==> config.mk <==
export PLATFORM = asap7
export DESIGN_NAME = shift_164_ctrl
export DESIGN_NICKNAME = d
export VERILOG_FILES = /design/src/rtl/shift_164_ctrl.sv
export SDC_FILE = /design/constraint.sdc
export NUM_CORES = 1
export LEC_CHECK = 0
export ABC_CLOCK_PERIOD_IN_PS = 408
export BUFFER_PORTS_ARGS = -buffer_cell BUFx2_ASAP7_75t_R
export CAP_MARGIN = 0
export CORE_MARGIN = 1
export CORE_UTILIZATION = 55
export CORNER = WC
export CTS_BUF_LIST = BUFx8_ASAP7_75t_R BUFx16f_ASAP7_75t_R
export CTS_CLUSTER_SIZE = 24
export DETAILED_ROUTE_END_ITERATION = 16
export PLACE_DENSITY = 0.89
export SLEW_MARGIN = 20
export SYNTH_ARGS = -nofsm -noshare
export SYNTH_HDL_FRONTEND = slang
export SYNTH_SLANG_ARGS = --single-unit
==> constraint.sdc <==
# times in ps, capacitances in fF
create_clock -name cp -period 408 [get_ports cp]
set_input_delay 81.6 -clock cp [delete_from_list [all_inputs] [get_ports cp]]
set_output_delay 81.6 -clock cp [all_outputs]
set_load 5 [all_outputs]
==> src/rtl/shift_164_ctrl.sv <==
// shift_164_ctrl: sequencer that loads parallel words, MSB first, into a chain of
// cascaded 74164 serial-in/parallel-out shift registers. A word is taken over a
// valid/ready handshake. The chain's serial data, shift clock and master reset
// are generated from the system clock. done pulses once the chain holds the word,
// or once a clear of the chain has finished.
module shift_164_ctrl #(
  parameter int N_CHIPS = 1,
  parameter int CLKDIV  = 1
) (
  input  logic                 cp,
  input  logic                 n_mr,
  input  logic [8*N_CHIPS-1:0] din,
  input  logic                 din_valid,
  output logic                 din_ready,
  input  logic                 clr_req,
  output logic                 sr_ds,
  output logic                 sr_cp,
  output logic                 sr_n_mr,
  output logic                 busy,
  output logic                 done
);

  localparam int TOTAL = 8 * N_CHIPS;
  localparam int DW    = (CLKDIV > 1) ? $clog2(CLKDIV) : 1;
  localparam int BW    = $clog2(TOTAL + 1);
  localparam logic [DW-1:0] DLAST = DW'(CLKDIV - 1);
  localparam logic [BW-1:0] BTOT  = BW'(TOTAL);
  localparam logic [BW-1:0] BONE  = BW'(1);

  typedef enum logic [2:0] {
    S_IDLE  = 3'd0,
    S_CLEAR = 3'd1,
    S_SETUP = 3'd2,
    S_HIGH  = 3'd3,
    S_DONE  = 3'd4
  } state_t;

  state_t           state_q;
  logic [DW-1:0]    dcnt_q;
  logic [BW-1:0]    bcnt_q;
  logic [TOTAL-1:0] sreg_q;
  logic             clr_pend_q;
  logic             sr_ds_q;
  logic             sr_cp_q;
  logic             sr_n_mr_q;
  logic             din_ready_q;
  logic             busy_q;
  logic             done_q;

  // The current phase of the shift clock or clear pulse has run its full length.
  logic             dlast_d;
  // A clear has been requested, either now or earlier during a transfer.
  logic             clr_pend_d;

  assign dlast_d    = (dcnt_q == DLAST);
  assign clr_pend_d = clr_pend_q | clr_req;

  // Sequencer FSM. Every chain-facing output is a register, so sr_cp cannot glitch.
  // sr_ds and sr_n_mr are only updated on edges where sr_cp stays low or falls.
  always_ff @(posedge cp or negedge n_mr) begin
    if (!n_mr) begin
      state_q     <= S_CLEAR;
      dcnt_q      <= '0;
      bcnt_q      <= '0;
      sreg_q      <= '0;
      clr_pend_q  <= 1'b0;
      sr_ds_q     <= 1'b0;
      sr_cp_q     <= 1'b0;
      sr_n_mr_q   <= 1'b0;
      din_ready_q <= 1'b0;
      busy_q      <= 1'b1;
      done_q      <= 1'b0;
    end else begin
      done_q <= 1'b0;
      case (state_q)
        S_IDLE: begin
          // A clear wins over a word offered in the same cycle. That word is
          // not taken, even though din_ready was high in this cycle.
          if (clr_pend_d) begin
            state_q     <= S_CLEAR;
            clr_pend_q  <= 1'b0;
            dcnt_q      <= '0;
            sr_n_mr_q   <= 1'b0;
            sr_cp_q     <= 1'b0;
            sr_ds_q     <= 1'b0;
            din_ready_q <= 1'b0;
            busy_q      <= 1'b1;
          end else if (din_valid) begin
            state_q     <= S_SETUP;
            sreg_q      <= din;
            bcnt_q      <= BTOT;
            dcnt_q      <= '0;
            sr_ds_q     <= din[TOTAL-1];
            din_ready_q <= 1'b0;
            busy_q      <= 1'b1;
          end
        end
        S_SETUP: begin
          clr_pend_q <= clr_pend_d;
          sr_ds_q    <= sreg_q[TOTAL-1];
          if (dlast_d) begin
            dcnt_q  <= '0;
            sr_cp_q <= 1'b1;
            state_q <= S_HIGH;
          end else begin
            dcnt_q <= dcnt_q + DW'(1);
          end
        end
        S_HIGH: begin
          clr_pend_q <= clr_pend_d;
          if (dlast_d) begin
            dcnt_q  <= '0;
            sr_cp_q <= 1'b0;
            sreg_q  <= {sreg_q[TOTAL-2:0], 1'b0};
            bcnt_q  <= bcnt_q - BONE;
            if (bcnt_q == BONE) begin
              state_q <= S_DONE;
              done_q  <= 1'b1;
            end else begin
              // The next bit is presented on the same edge where sr_cp falls.
              state_q <= S_SETUP;
              sr_ds_q <= sreg_q[TOTAL-2];
            end
          end else begin
            dcnt_q <= dcnt_q + DW'(1);
          end
        end
        S_CLEAR: begin
          // clr_req is absorbed here because the chain is already being cleared.
          if (dlast_d) begin
            dcnt_q    <= '0;
            sr_n_mr_q <= 1'b1;
            state_q   <= S_DONE;
            done_q    <= 1'b1;
          end else begin
            dcnt_q <= dcnt_q + DW'(1);
          end
        end
        S_DONE: begin
          clr_pend_q  <= clr_pend_d;
          state_q     <= S_IDLE;
          busy_q      <= 1'b0;
          din_ready_q <= ~clr_pend_d;
        end
        default: begin
          state_q     <= S_CLEAR;
          dcnt_q      <= '0;
          sr_n_mr_q   <= 1'b0;
          sr_cp_q     <= 1'b0;
          sr_ds_q     <= 1'b0;
          din_ready_q <= 1'b0;
          busy_q      <= 1'b1;
        end
      endcase
    end
  end

  assign din_ready = din_ready_q;
  assign sr_ds     = sr_ds_q;
  assign sr_cp     = sr_cp_q;
  assign sr_n_mr   = sr_n_mr_q;
  assign busy      = busy_q;
  assign done      = done_q;

endmodule
## Yosys cells after proc, flatten, opt, wreduce, memory -nomap -nowiden

Cells that the tools add are included.

- Memories kept: 0
- Output and inout bits: 6
- Bits in latches: 0
- Memory bits (writable): 0
- Flip-flop bits (word level): 23
- Bits in read-only memories: 0
- Bits of input ports: 12

- $lt $le $gt $ge: 0
- Shifts and indexed selects: 0
- Bitwise gates (word level): 6
- Multiply operators: 0
- Reduce and logical (&&, ||, !) cells: 14
- Add/sub/neg operators: 2
- Multiplexer cells: 38
- Div/mod/pow operators: 0
- Equality and inequality tests: 13

Operators by type and width:

| cell | number |
|---|---|
| two-way mux 8 bit | 3 |
| two-way mux 3 bit | 6 |
| one-hot mux 8 bit (2 select lines) | 1 |
| AND reduction 4 bit | 4 |
| two-way mux 1 bit | 15 |
| one-hot mux 3 bit (5 select lines) | 1 |
| inequality test 2 bit, second input constant | 7 |
| two-way mux 4 bit | 3 |
| one-hot mux 1 bit (3 select lines) | 4 |
| one-hot mux 1 bit (4 select lines) | 2 |
| one-hot mux 4 bit (2 select lines) | 1 |
| == test 3 x 2 -> 1 bit, second input constant | 2 |
| AND reduction 2 bit | 3 |
| OR reduction 3 bit | 2 |
| NOT 1 bit | 5 |
| == test 4 x 1 -> 1 bit, second input constant | 1 |
| one-hot mux 1 bit (2 select lines) | 2 |
| nonzero test 2 bit | 2 |
| subtractor 4 x 1 -> 4 bit, second input constant | 1 |
| == test 3 x 1 -> 1 bit, second input constant | 1 |
| == test 3 bit, second input constant | 1 |
| zero test 3 bit | 1 |
| inequality test 3 bit, second input constant | 1 |
| AND reduction 3 bit | 1 |
| 3 further kinds | 3 |

## Longest topological paths before layout

Gate-level depths: netlist of the first run.

- Depth in word-level cells: 4
- Mapped depth: 8
- Mapped depth without buffers: 5

## Least setup slack after synthesis of the first run

OpenSTA, ideal clock, no wires.

- Kind: flip-flop to flip-flop
- Start: reg state_q[1]
- End: reg bcnt_q[3]
- Stages on the path, launching flop included: 7
- Clock period less this slack: 364.6 ps
- Buffers on the path: 1
- Data arrival time: 331.0 ps
- Path slack: 43.4 ps
- Data required time: 374.5 ps
- Cells stage by stage: DFFASRHQNx1 -> BUFx6f -> INVx2 -> AND3x1 -> AND4x1 -> XNOR2x1 -> OR2x2

- Longest elaborated chain between the ends: 3

RTL lines:

| element | line | text |
|---|---|---|
| start: declaration | 38 | `state_t state_q;` |
| start signal: assignment | 62 | `state_q <= S_CLEAR;` |
| start signal: assignment | 80 | `state_q <= S_CLEAR;` |
| start signal: assignment | 89 | `state_q <= S_SETUP;` |
| == test 3 x 2 -> 1 bit or zero test 3 bit (tied branches) | 75 | `case (state_q)` |
| inequality test 2 bit (no line) or nonzero test 2 bit (tied branches) | n/a |  |
| AND reduction 4 bit (no line) | n/a |  |
| end signal: assignment | 115 | `bcnt_q <= bcnt_q - BONE;` |
| end: declaration | 40 | `logic [BW-1:0] bcnt_q;` |

Parallel ways exist; a longest one is shown, timed or not.
A chain may end at the register's enable or synchronous reset.

## Worst setup path after layout of the first run

- Start: reg state_q[0]
- End: reg sreg_q[2]

- Longest elaborated chain between the ends: 3

RTL lines:

| element | line | text |
|---|---|---|
| == test 3 x 2 -> 1 bit or zero test 3 bit (tied branches) | 75 |  |
| inequality test 2 bit (no line) or nonzero test 2 bit (tied branches) | n/a |  |
| AND reduction 4 bit (no line) | n/a |  |
| end signal: assignment | 90 | `sreg_q <= din;` |
| end signal: assignment | 114 | `sreg_q <= {sreg_q[TOTAL-2:0], 1'b0};` |
| end: declaration | 41 | `logic [TOTAL-1:0] sreg_q;` |

Parallel ways exist; a longest one is shown, timed or not.

==> qor_table.md, run 1 <==
| Metric | Reported |
|---|---|
| Status | complete, no violations |
| Max H-tree Level | 1 |
| Floorplan row count | 20 |
| End-of-flow core utilization | 70.2% |
| Detail Route Antenna Nets | 0 |
| GRT overflow | 0 |
| Die Outline Area | 59.9 µm² |
| Share of synthesized cell area in full adder, half adder and majority cells | 0% |
| Final period util | 92.3% |
| Share of the synthesized area in compound gates (AO/OA/AOI/OAI) | 24.3% |
| First-iteration detailed-routing DRC count | 33 |
| Power share of the clock group | 14.7% |
| Count of maximum capacitance violations | 0 |
| Simple logic cell fraction of the synthesized area | 17.6% |
| Share of synthesized area occupied by flip-flops and latches | 46.1% |
| Power Dens Cells | 13100 nW/µm² |
| Flops & latches, synth | 22 |
| Routed WL | 283 µm |
| Clock transition at path regs | 23 ps |
| Type of element capturing the critical path | flip-flop |
| Storage element area | 8.34 µm² |
| Final max-slew violation count | 0 |
| Required arrival time at the worst endpoint | 442 ps |
| Total leakage power | 0.194 µW |
| Maximum fanout along the worst path | 7 |
| Total half-perimeter wirelength after legalization and detailed placement | 227 µm |
| Post-route total power | 281 µW |
| Share of total power consumed by net switching | 37.9% |
| Worst clock skew on the final layout | 2.73 ps |
| Maximum number of pins on one net before global-route repair | 23 |
| Path type of the worst min-delay path | primary input to asynchronous set/reset pin |
| Clock insertion delay at the later pin of the skew report | 64 ps |
| Vias post-DR | 1238 |
| Weighted congestion reported at the end of routability-driven placement | 0.481 |
| Per-cell routed wire length | 1.40 µm |
| Starting utilization of the core area | 59.1% |
| Via count normalized by instance count | 6.13 |
| Sequential power share | 37.2% |
| Largest family of logic cells by synthesized area | compound AO/OA/AOI/OAI gates |
| Library cell used as clock root buffer | BUFx8 |
| Layout cell share with drive strength beyond 1 | 34.6% |
| Wire length of the first global-routing pass | 494 µm |
| Port Buf Inserts | 17 |
| Parity-gate share of the synthesized area counting xor and xnor cells | 1.85% |
| GRT Resource Usage Total | 6.41% |
| Count of pins on the block boundary | 18 |
| Post-synthesis cell count | 122 |
| Antenna fix cells | 0 |
| Total net switching power | 106 µW |
| RSZ-0062 raised after global routing | no |
| Most common cell after layout, fill and taps aside | BUFx2 |
| Sinks on the clock net | 22 |
| Slowest CP cell | DFFASRHQNx1 |
| Number of global-route vias before repair | 1203 |
| Most frequent cells in the layout | BUFx2, DFFASRHQNx1, TIEHIx1 |
| Final Hold Violating Endpoints | 0 |
| Largest stage delay on the critical path | 123 ps |
| Number of buffers created by CTS | 3 |
| Syn Std Cell Area | 18.1 µm² |
| Crit Path Class | flip-flop to flip-flop |
| Count of different cell masters after synthesis | 27 |
| Filler instances | 149 |
| Post-CTS Setup Bufs | 0 |
| Count of final setup violators | 0 |
| Largest delay share family, worst path | compound AO/OA/AOI/OAI gates |
| Post-route minimum period | 376 ps |
| Critical path buffers and inverters | 0 |
| Worst ir drop on vdd | 7.79 mV |
| Maximum count of clock buffers along a single path | 2 |
| Proportion of power drawn by combinational gates | 48.1% |
| Critical path data arrival time | 411 ps |
| Layout Area Growth over Synthesis | 18.8% |
| Number of hold-repair buffers added at the cts stage | 0 |
| Internal power | 174 µW |
| Area of the core | 30.6 µm² |
| Total area of multi-input combinational cells | 7.93 µm² |
| Cell breakdown of the critical path | AND2x2, AND4x1, OA21x2, OA211x2, AOI21x1 |
| Worst-margin pin slew | 147 ps |
| Number of nets at the end of the flow | 175 |
| Die extent in y | 7.74 µm |
| Setup_tns | 0 ps |
| Warning count from the yosys run | 1 |
| Horizontal extent of the die | 7.74 µm |
| Fmax | 2660 MHz |
| Number of DRC violations after detailed routing | 0 |
| Number of iterations in the first detailed-routing pass | 2 |
| Remaining max-slew budget at the tightest pin | 54.2% |
| Clock tree from TritonCTS | done |
| CP Launch Type | flip-flop |
| Number of gates resized after cts | 0 |
| Mean post-synth cell area | 0.148 µm² |
-- sequential cells by signal, indices dropped and copies added, names as in the netlist --
register    cells
sreg_q          8
bcnt_q          4
state_q         3
busy            1
clr_pend_q      1
din_ready       1
done            1
sr_cp           1
sr_ds           1
sr_n_mr         1
-- worst register-to-register path: cells and delay by family (launching register included) --
| family | cells | stage delay [ps] |
|---|---|---|
| AO/OA/AOI/OAI | 3 | 131 |
| flip-flops | 1 | 123 |
| AND/OR/NAND/NOR | 2 | 94 |
-- area by class of cell --
type / count / area share [%]
clock buffer: 4 / 3.25
inverter: 13 / 2.98
multi-input combinational: 77 / 36.9
sequential: 22 / 38.8
tap: 40 / 5.42
tie: 22 / 4.47
timing repair buffer: 24 / 8.20
-- Yosys cell counts --
master / n / area share [%]
XNOR2x1: 1 / 0.97
TIEHIx1: 1 / 0.24
OA21x2: 10 / 5.6
OAI21x1: 3 / 1.9
BUFx12f: 1 / 1.4
BUFx6f: 4 / 3.2
AO21x1: 6 / 2.9
DFFASRHQNx1: 22 / 46
XOR2x2: 1 / 0.89
BUFx2: 3 / 1.2
OR2x2: 2 / 0.97
INVx4: 1 / 0.48
AND2x2: 2 / 0.97
BUFx3: 1 / 0.48
OR3x1: 5 / 2.4
AO32x1: 2 / 1.3
AND3x1: 3 / 1.4
NOR2x1: 4 / 1.9
INVx2: 2 / 0.64
INVx1: 10 / 2.4
AOI21x1: 8 / 5.2
OA211x2: 9 / 5.8
AND4x1: 4 / 2.3
OA22x2: 1 / 0.81
NOR3x1: 1 / 0.89
OAI22x1: 1 / 0.81
NAND2x1: 14 / 6.8
-- stage by stage --
stage	instance area, µm²	worst slack (ps)	hold WS, ps	std cells
floorplan	19.0	43.4	38.8	143
global placement	20.8	41.6	82.2	198
detailed placement	20.8	33.1	84.4	198
CTS	21.5	31.8	41.3	202
global route	21.5	23.6	43.6	202
finish	21.5	31.6	37.7	202
-- cell families (layout without fill, tap and decap cells) --
family,count (synthesis),count (layout)
compound gates,40,40
other cells,1,22
xor+xnor,2,2
simple gates,35,35
flops,22,22
buf+inv,22,41
-- worst paths after layout --
check	end	startpoint	slack, ps	cells after the start
min reg2reg	sreg_q[1]	sreg_q[1]	83	1
max	sreg_q[2]	state_q[0]	32	5
max in group asynchronous	busy	n_mr	297	1
min	sr_cp	n_mr	38	1
min in group cp	sreg_q[0]	din[0]	47	2
max reg2reg	sreg_q[2]	state_q[0]	32	5
-- power groups by stage --
stage	clock network, µW	registers (µW)	logic, µW
final	41.3	105	135
after global routing	43.7	106	142
after CTS	42.0	105	136
after detailed placement	0	106	135
after global placement	0	105	132
after floorplan	0	99.9	133
-- layer usage --
layer / part of all wire [%] / track usage (%) / wire [µm] / up-vias
M1: - / - / - / 471
M2: 33 / 13.4 / 94 / 685
M3: 53 / 13.4 / 151 / 64
M4: 7.8 / 1.61 / 22 / 18
M5: 5.3 / 2.86 / 15 / 0
M6: 0 / 0 / 0 / 0
M7: 0 / 0 / 0 / -
Note: power is estimated with default switching activity, not from simulation.
==> run 2, diff against run 1 <==
Settings changed: BUFFER_PORTS_ARGS -buffer_cell BUFx2_ASAP7_75t_R to -buffer_cell BUFx3_ASAP7_75t_R, REMOVE_ABC_BUFFERS from default to 1.
==> run 2 against run 1 <==
Net effect:
- global-route usage rose by 0.11 points
- first-iteration DRC count rose by 18%
- die area unchanged
- total power is 0.37% lower
==> qor_table.md, run 2 (same netlist as run 1, synthesis figures left out) <==
| Metric | Reported | Change |
|---|---|---|
| Critical path data arrival time | 409 ps | -2 ps |
| Wire length of the first global-routing pass | 500 µm | +1.2% |
| Per-cell routed wire length | 1.46 µm | +4.2% |
| Path type of the worst min-delay path | primary input to asynchronous set/reset pin |  |
| Worst setup slack for register-to-register paths | 35 ps | +3 ps |
| Number of iterations in the first detailed-routing pass | 2 | unchanged |
| Crit Path Class | flip-flop to flip-flop |  |
| Biggest register | sreg_q |  |
| Max H-tree Level | 1 | unchanged |
| Internal power | 171 µW | -1.9% |
| Largest delay share family, worst path | simple AND/OR/NAND/NOR gates |  |
| Total half-perimeter wirelength after legalization and detailed placement | 230 µm | +1.5% |
| Maximum fanout along the worst path | 5 | -2 |
| Critical path buffers and inverters | 1 | +1 |
| Worst hold slack | 22.1 ps | -15.7 ps |
| Remaining max-slew budget at the tightest pin | 68.5% | +14 points |
| Clock transition at path regs | 24 ps | about the same |
| GRT Resource Usage Total | 6.52% | +0.11 points |
| Most frequent cells in the layout | DFFASRHQNx1, TIEHIx1, BUFx3 |  |
| Routed WL | 295 µm | +4.2% |
| Number of global-route vias before repair | 1192 | -0.91% |
| Cells on worst reg2reg path | 5 | unchanged |
| Final max-slew violation count | 0 | unchanged |
| Cell breakdown of the critical path | INVx2, AND3x1, AND4x1, XNOR2x1, OR2x2 |  |
| Power Dens Cells | 12900 nW/µm² | -1.0% |
| Post-route minimum period | 373 ps | -2.92 ps |
| Total length of routed M3 wires | 155 µm | +2.6% |
| Number of cells on the critical path | 5 | unchanged |
| Worst ir drop on vdd | 7.34 mV | -5.7% |
| Sinks on the clock net | 22 | unchanged |
| Status | complete, no violations |  |
| End-of-flow core utilization | 70.7% | +0.48 points |
| Starting utilization of the core area | 59.1% | unchanged |
| Final period util | 91.5% | -0.72 points |
| Routed length on M4 | 27 µm | +23% |
| Proportion of power drawn by combinational gates | 50.0% | +1.9 points |
| CP startpoint | state_q[1] |  |
| Port Buf Inserts | 17 | unchanged |
| Floorplan row count | 20 | unchanged |
| End of the worst register-to-register path | bcnt_q[3] |  |
| Post-route total power | 280 µW | -0.37% |
| Worst clock skew on the final layout | 2.87 ps | +0.149 ps |
| Wire length on M2 | 101 µm | +7.4% |
| R2R Path Start | state_q[1] |  |
| Total leakage power | 0.201 µW | +3.6% |
| Regs by FF count | sreg_q (8), bcnt_q (4), state_q (3) |  |
| Number of DRC violations after detailed routing | 0 | unchanged |
| Antenna fix cells | 0 | unchanged |
| Post-CTS Setup Bufs | 0 | unchanged |
| Layout cell share with drive strength beyond 1 | 34.6% | unchanged |
| Worst-margin pin slew | 101 ps | -45.9 ps |
| Vias post-DR | 1233 | -0.40% |
| Die Outline Area | 59.9 µm² | unchanged |
| Type of element capturing the critical path | flip-flop |  |
| Via count normalized by instance count | 6.10 | -0.40% |
| Area of the core | 30.6 µm² | unchanged |
| Max reg flops | 8 | unchanged |
| Sequential power share | 37.1% | about the same |
| Detail Route Antenna Nets | 0 | unchanged |
| Fmax | 2680 MHz | +0.78% |
| GRT overflow | 0 | unchanged |
| Critical path capture point | bcnt_q[3] |  |
| Power share of the clock group | 13.0% | -1.7 points |
| Maximum count of clock buffers along a single path | 2 | unchanged |
| Count of final setup violators | 0 | unchanged |
| CP Launch Type | flip-flop |  |
| Required arrival time at the worst endpoint | 443 ps | about the same |
| Largest stage delay on the critical path | 120 ps | -2 ps |
| Layout Area Growth over Synthesis | 19.6% |  |
| RSZ-0062 raised after global routing | no |  |
| Maximum number of pins on one net before global-route repair | 23 | unchanged |
| Count of maximum capacitance violations | 0 | unchanged |
| Number of hold-repair buffers added at the cts stage | 0 | unchanged |
| Total net switching power | 109 µW | +2.1% |
| Horizontal extent of the die | 7.74 µm | unchanged |
| Count of pins on the block boundary | 18 | unchanged |
| Die extent in y | 7.74 µm | unchanged |
| First-iteration detailed-routing DRC count | 39 | +18% |
| Number of buffers created by CTS | 3 | unchanged |
| Number of gates resized after cts | 0 | unchanged |
| Final Hold Violating Endpoints | 0 | unchanged |
| Weighted congestion reported at the end of routability-driven placement | 0.509 | +5.9% |
| Library cell used as clock root buffer | BUFx8 |  |
| Clock tree from TritonCTS | done |  |
| Number of nets at the end of the flow | 175 | unchanged |
| Share of total power consumed by net switching | 38.8% | +0.92 points |
| Slowest CP cell | DFFASRHQNx1 |  |
| Clock insertion delay at the later pin of the skew report | 64 ps | about the same |
run 2: per-layer routing:
metal	vias up	share of wire [%]	global-route usage [%]
M5	0	3.7	2.58
M4	16	9.2	2.03
M3	79	53	13.4
M7	-	0	0
M2	667	34	13.9
M1	471	-	-
M6	0	0	0
run 2: metrics by stage:
| stage | instances | TNS [ps] | worst slack (ps) | area (µm²) |
|---|---|---|---|---|
| 4_1_cts | 202 | 0 | 37.3 | 21.7 |
| 2_1_floorplan | 134 | -228 | -32.6 | 17.9 |
| 3_3_place_gp | 198 | 0 | 48.6 | 21.1 |
| 5_1_grt | 202 | 0 | 25.5 | 21.7 |
| 6_report | 202 | 0 | 34.5 | 21.7 |
| 3_5_place_dp | 198 | 0 | 37.3 | 21.1 |
run 2: power groups by stage:
stage	Sequential, µW	Combinational (µW)	Clock [µW]
finish	104	140	36.3
global route	105	147	38.2
CTS	104	140	36.5
detailed placement	105	139	0
global placement	104	136	0
floorplan	110	104	0
run 2: final cells by class:
| class | instances | area [µm²] |
|---|---|---|
| Fill cell | 149 | 8.97 |
| Clock inverter | 1 | 0.0729 |
| Tap cell | 40 | 1.17 |
| Inverter | 13 | 0.642 |
| Timing Repair Buffer | 24 | 2.01 |
| Tie cell | 22 | 0.962 |
| Clock buffer | 3 | 0.525 |
| Sequential cell | 22 | 8.34 |
| Multi-Input combinational cell | 77 | 7.93 |
run 2: worst min path at each step:
stage                         start   endpoint  cells after the start
after floorplan                n_mr       busy                      0
after global routing           n_mr      sr_cp                      1
after global placement    sreg_q[2]  sreg_q[2]                      1
final                          n_mr      sr_cp                      1
after CTS                      n_mr      sr_cp                      1
after detailed placement  sreg_q[2]  sreg_q[2]                      1
run 2: worst reg2reg max path, stage delays in order, from the launching register on:
cell and delay, ps:
DFFASRHQNx1 120, INVx2 36, AND3x1 61, AND4x1 59
XNOR2x1 36, OR2x2 32
==> run 3, diff against run 2 <==
Settings changed: PLACE_DENSITY 0.89 to 0.88.
==> run 3 against run 2 <==
Net effect:
- via count decreased by 0.65%
- clock skew down 0.32 ps
- sequential power barely moved
- clock power is 13% higher
- highest routed layer unchanged
- non-clock buffer count stayed put
- final cell count unchanged
- worst setup slack got worse by 2.7 ps
- core utilization is 0.33 points higher
==> qor_table.md, run 3 (same netlist as run 1, synthesis figures left out) <==
| Metric | Reported | Change |
|---|---|---|
| Max reg flops | 8 | unchanged |
| Final Hold Violating Endpoints | 0 | unchanged |
| Weighted congestion reported at the end of routability-driven placement | 0.473 | -7.1% |
| Count of pins on the block boundary | 18 | unchanged |
| Post-route minimum period | 376 ps | +2.75 ps |
| Layout cell share with drive strength beyond 1 | 34.6% | unchanged |
| Worst-margin pin slew | 103 ps | +2.26 ps |
| Clock transition at path regs | 23 ps | about the same |
| Regs by FF count | sreg_q (8), bcnt_q (4), state_q (3) |  |
| Maximum number of pins on one net before global-route repair | 23 | unchanged |
| Total half-perimeter wirelength after legalization and detailed placement | 234 µm | +1.3% |
| Max H-tree Level | 1 | unchanged |
| Total leakage power | 0.204 µW | +1.1% |
| Starting utilization of the core area | 59.1% | unchanged |
| Worst clock skew on the final layout | 2.55 ps | -0.322 ps |
| Area of the core | 30.6 µm² | unchanged |
| CP Launch Type | flip-flop |  |
| Number of nets at the end of the flow | 175 | unchanged |
| Detail Route Antenna Nets | 0 | unchanged |
| Post-CTS Setup Bufs | 0 | unchanged |
| Type of element capturing the critical path | flip-flop |  |
| Floorplan row count | 20 | unchanged |
| Routed WL | 301 µm | +2.0% |
| Final max-slew violation count | 0 | unchanged |
| GRT overflow | 0 | unchanged |
| Die extent in y | 7.74 µm | unchanged |
| Crit Path Class | flip-flop to flip-flop |  |
| Final period util | 92.2% | +0.67 points |
| Count of maximum capacitance violations | 0 | unchanged |
| GRT Resource Usage Total | 6.54% | +0.017 points |
| Library cell used as clock root buffer | BUFx8 |  |
| Path type of the worst min-delay path | primary input to asynchronous set/reset pin |  |
| Number of DRC violations after detailed routing | 0 | unchanged |
| Post-placement cell count | 198 | unchanged |
| Number of global-route vias before repair | 1183 | -0.76% |
| Antenna fix cells | 0 | unchanged |
| Post-route insts no fill | 202 | unchanged |
| Critical path data arrival time | 411 ps | +3 ps |
| Number of iterations in the first detailed-routing pass | 4 | +2 |
| Port Buf Inserts | 17 | unchanged |
| Via count normalized by instance count | 6.06 | -0.65% |
| Clock insertion delay at the later pin of the skew report | 63 ps | about the same |
| Per-cell routed wire length | 1.49 µm | +2.0% |
| RSZ-0062 raised after global routing | no |  |
| Number of hold-repair buffers added at the cts stage | 0 | unchanged |
| Power Dens Cells | 13100 nW/µm² | +1.2% |
| Layout Area Growth over Synthesis | 20.1% |  |
| Horizontal extent of the die | 7.74 µm | unchanged |
| Most frequent cells in the layout | DFFASRHQNx1, TIEHIx1, BUFx3 |  |
| Number of gates resized after cts | 0 | unchanged |
| Remaining max-slew budget at the tightest pin | 67.8% | -0.71 points |
| Count of final setup violators | 0 | unchanged |
| Filler instances | 144 | -3.4% |
| Worst ir drop on vdd | 8.94 mV | +22% |
| First-iteration detailed-routing DRC count | 59 | +51% |
| Sinks on the clock net | 22 | unchanged |
| Clock tree from TritonCTS | done |  |
| Number of buffers created by CTS | 3 | unchanged |
| Die Outline Area | 59.9 µm² | unchanged |
| Vias post-DR | 1225 | -0.65% |
| Biggest register | sreg_q |  |
| Fmax | 2660 MHz | -0.73% |
| Setup_tns | 0 ps | unchanged |
| Required arrival time at the worst endpoint | 443 ps | about the same |
| Status | complete, no violations |  |
| Wire length of the first global-routing pass | 515 µm | +3.0% |
| Maximum fanout along the worst path | 7 | +2 |
| Maximum count of clock buffers along a single path | 2 | unchanged |
[run 3: cell types whose count changed in the layout (fill, tap and decap cells not counted), sizes merged]
| cell | change |
|---|---|
| INV | -1 |
| BUF | +1 |
[run 3: layout make-up]
type | count | area, µm² | area share [%]
inverters | 13 | 0.642 | 2.95
flip-flops and latches | 22 | 8.34 | 38.3
well taps | 40 | 1.17 | 5.36
tie cells | 22 | 0.962 | 4.42
repair buffers | 24 | 2.01 | 9.25
clock buffers | 4 | 0.700 | 3.22
multi-input cells | 77 | 7.93 | 36.5
[run 3: worst paths after layout]
kind	start	endpoint	slack, ps	cells after the start
setup / recovery	state_q[0]	sreg_q[2]	32	5
setup reg to reg	state_q[0]	sreg_q[2]	32	5
hold reg to reg	sreg_q[4]	sreg_q[4]	85	1
max in group asynchronous	n_mr	busy	326	1
min in group cp	din[0]	sreg_q[0]	46	2
hold / removal	n_mr	sr_n_mr	24	1
[run 3: metal layers]
metal | part of all wire [%] | track usage (%) | wire length [µm]
M2 | 35 | 15.0 | 105
M3 | 51 | 13.2 | 155
M4 | 8.6 | 1.61 | 26
M5 | 4.3 | 2.22 | 13
M6 | 0 | 0 | 0
M7 | 0 | 0 | 0
[run 3: per-stage QoR]
stage	power (µW)	cell area [µm²]	utilization, %	worst slack, ps	hold WS (ps)
after floorplan	214	17.9	-	-32.6	38.8
after global placement	240	21.1	68.8	41.3	82.1
after detailed placement	244	21.1	68.8	34.1	85.2
after CTS	285	21.8	71.0	32.9	25.7
after global routing	295	21.8	71.0	22.2	27.1
final	285	21.8	71.0	31.8	24.1
[run 3: power breakdown]
group          internal, µW  switching, µW  leakage (µW)
Clock                  26.0           14.9        0.0132
Combinational          67.2           71.0         0.137
Sequential             83.7           21.7        0.0536
[run 3: critical path: stages (launching register included)]
cell and delay [ps]:
DFFASRHQNx1 123, AND2x2 58, AND4x1 35, OA21x2 48, OA211x2 63, AOI21x1 20
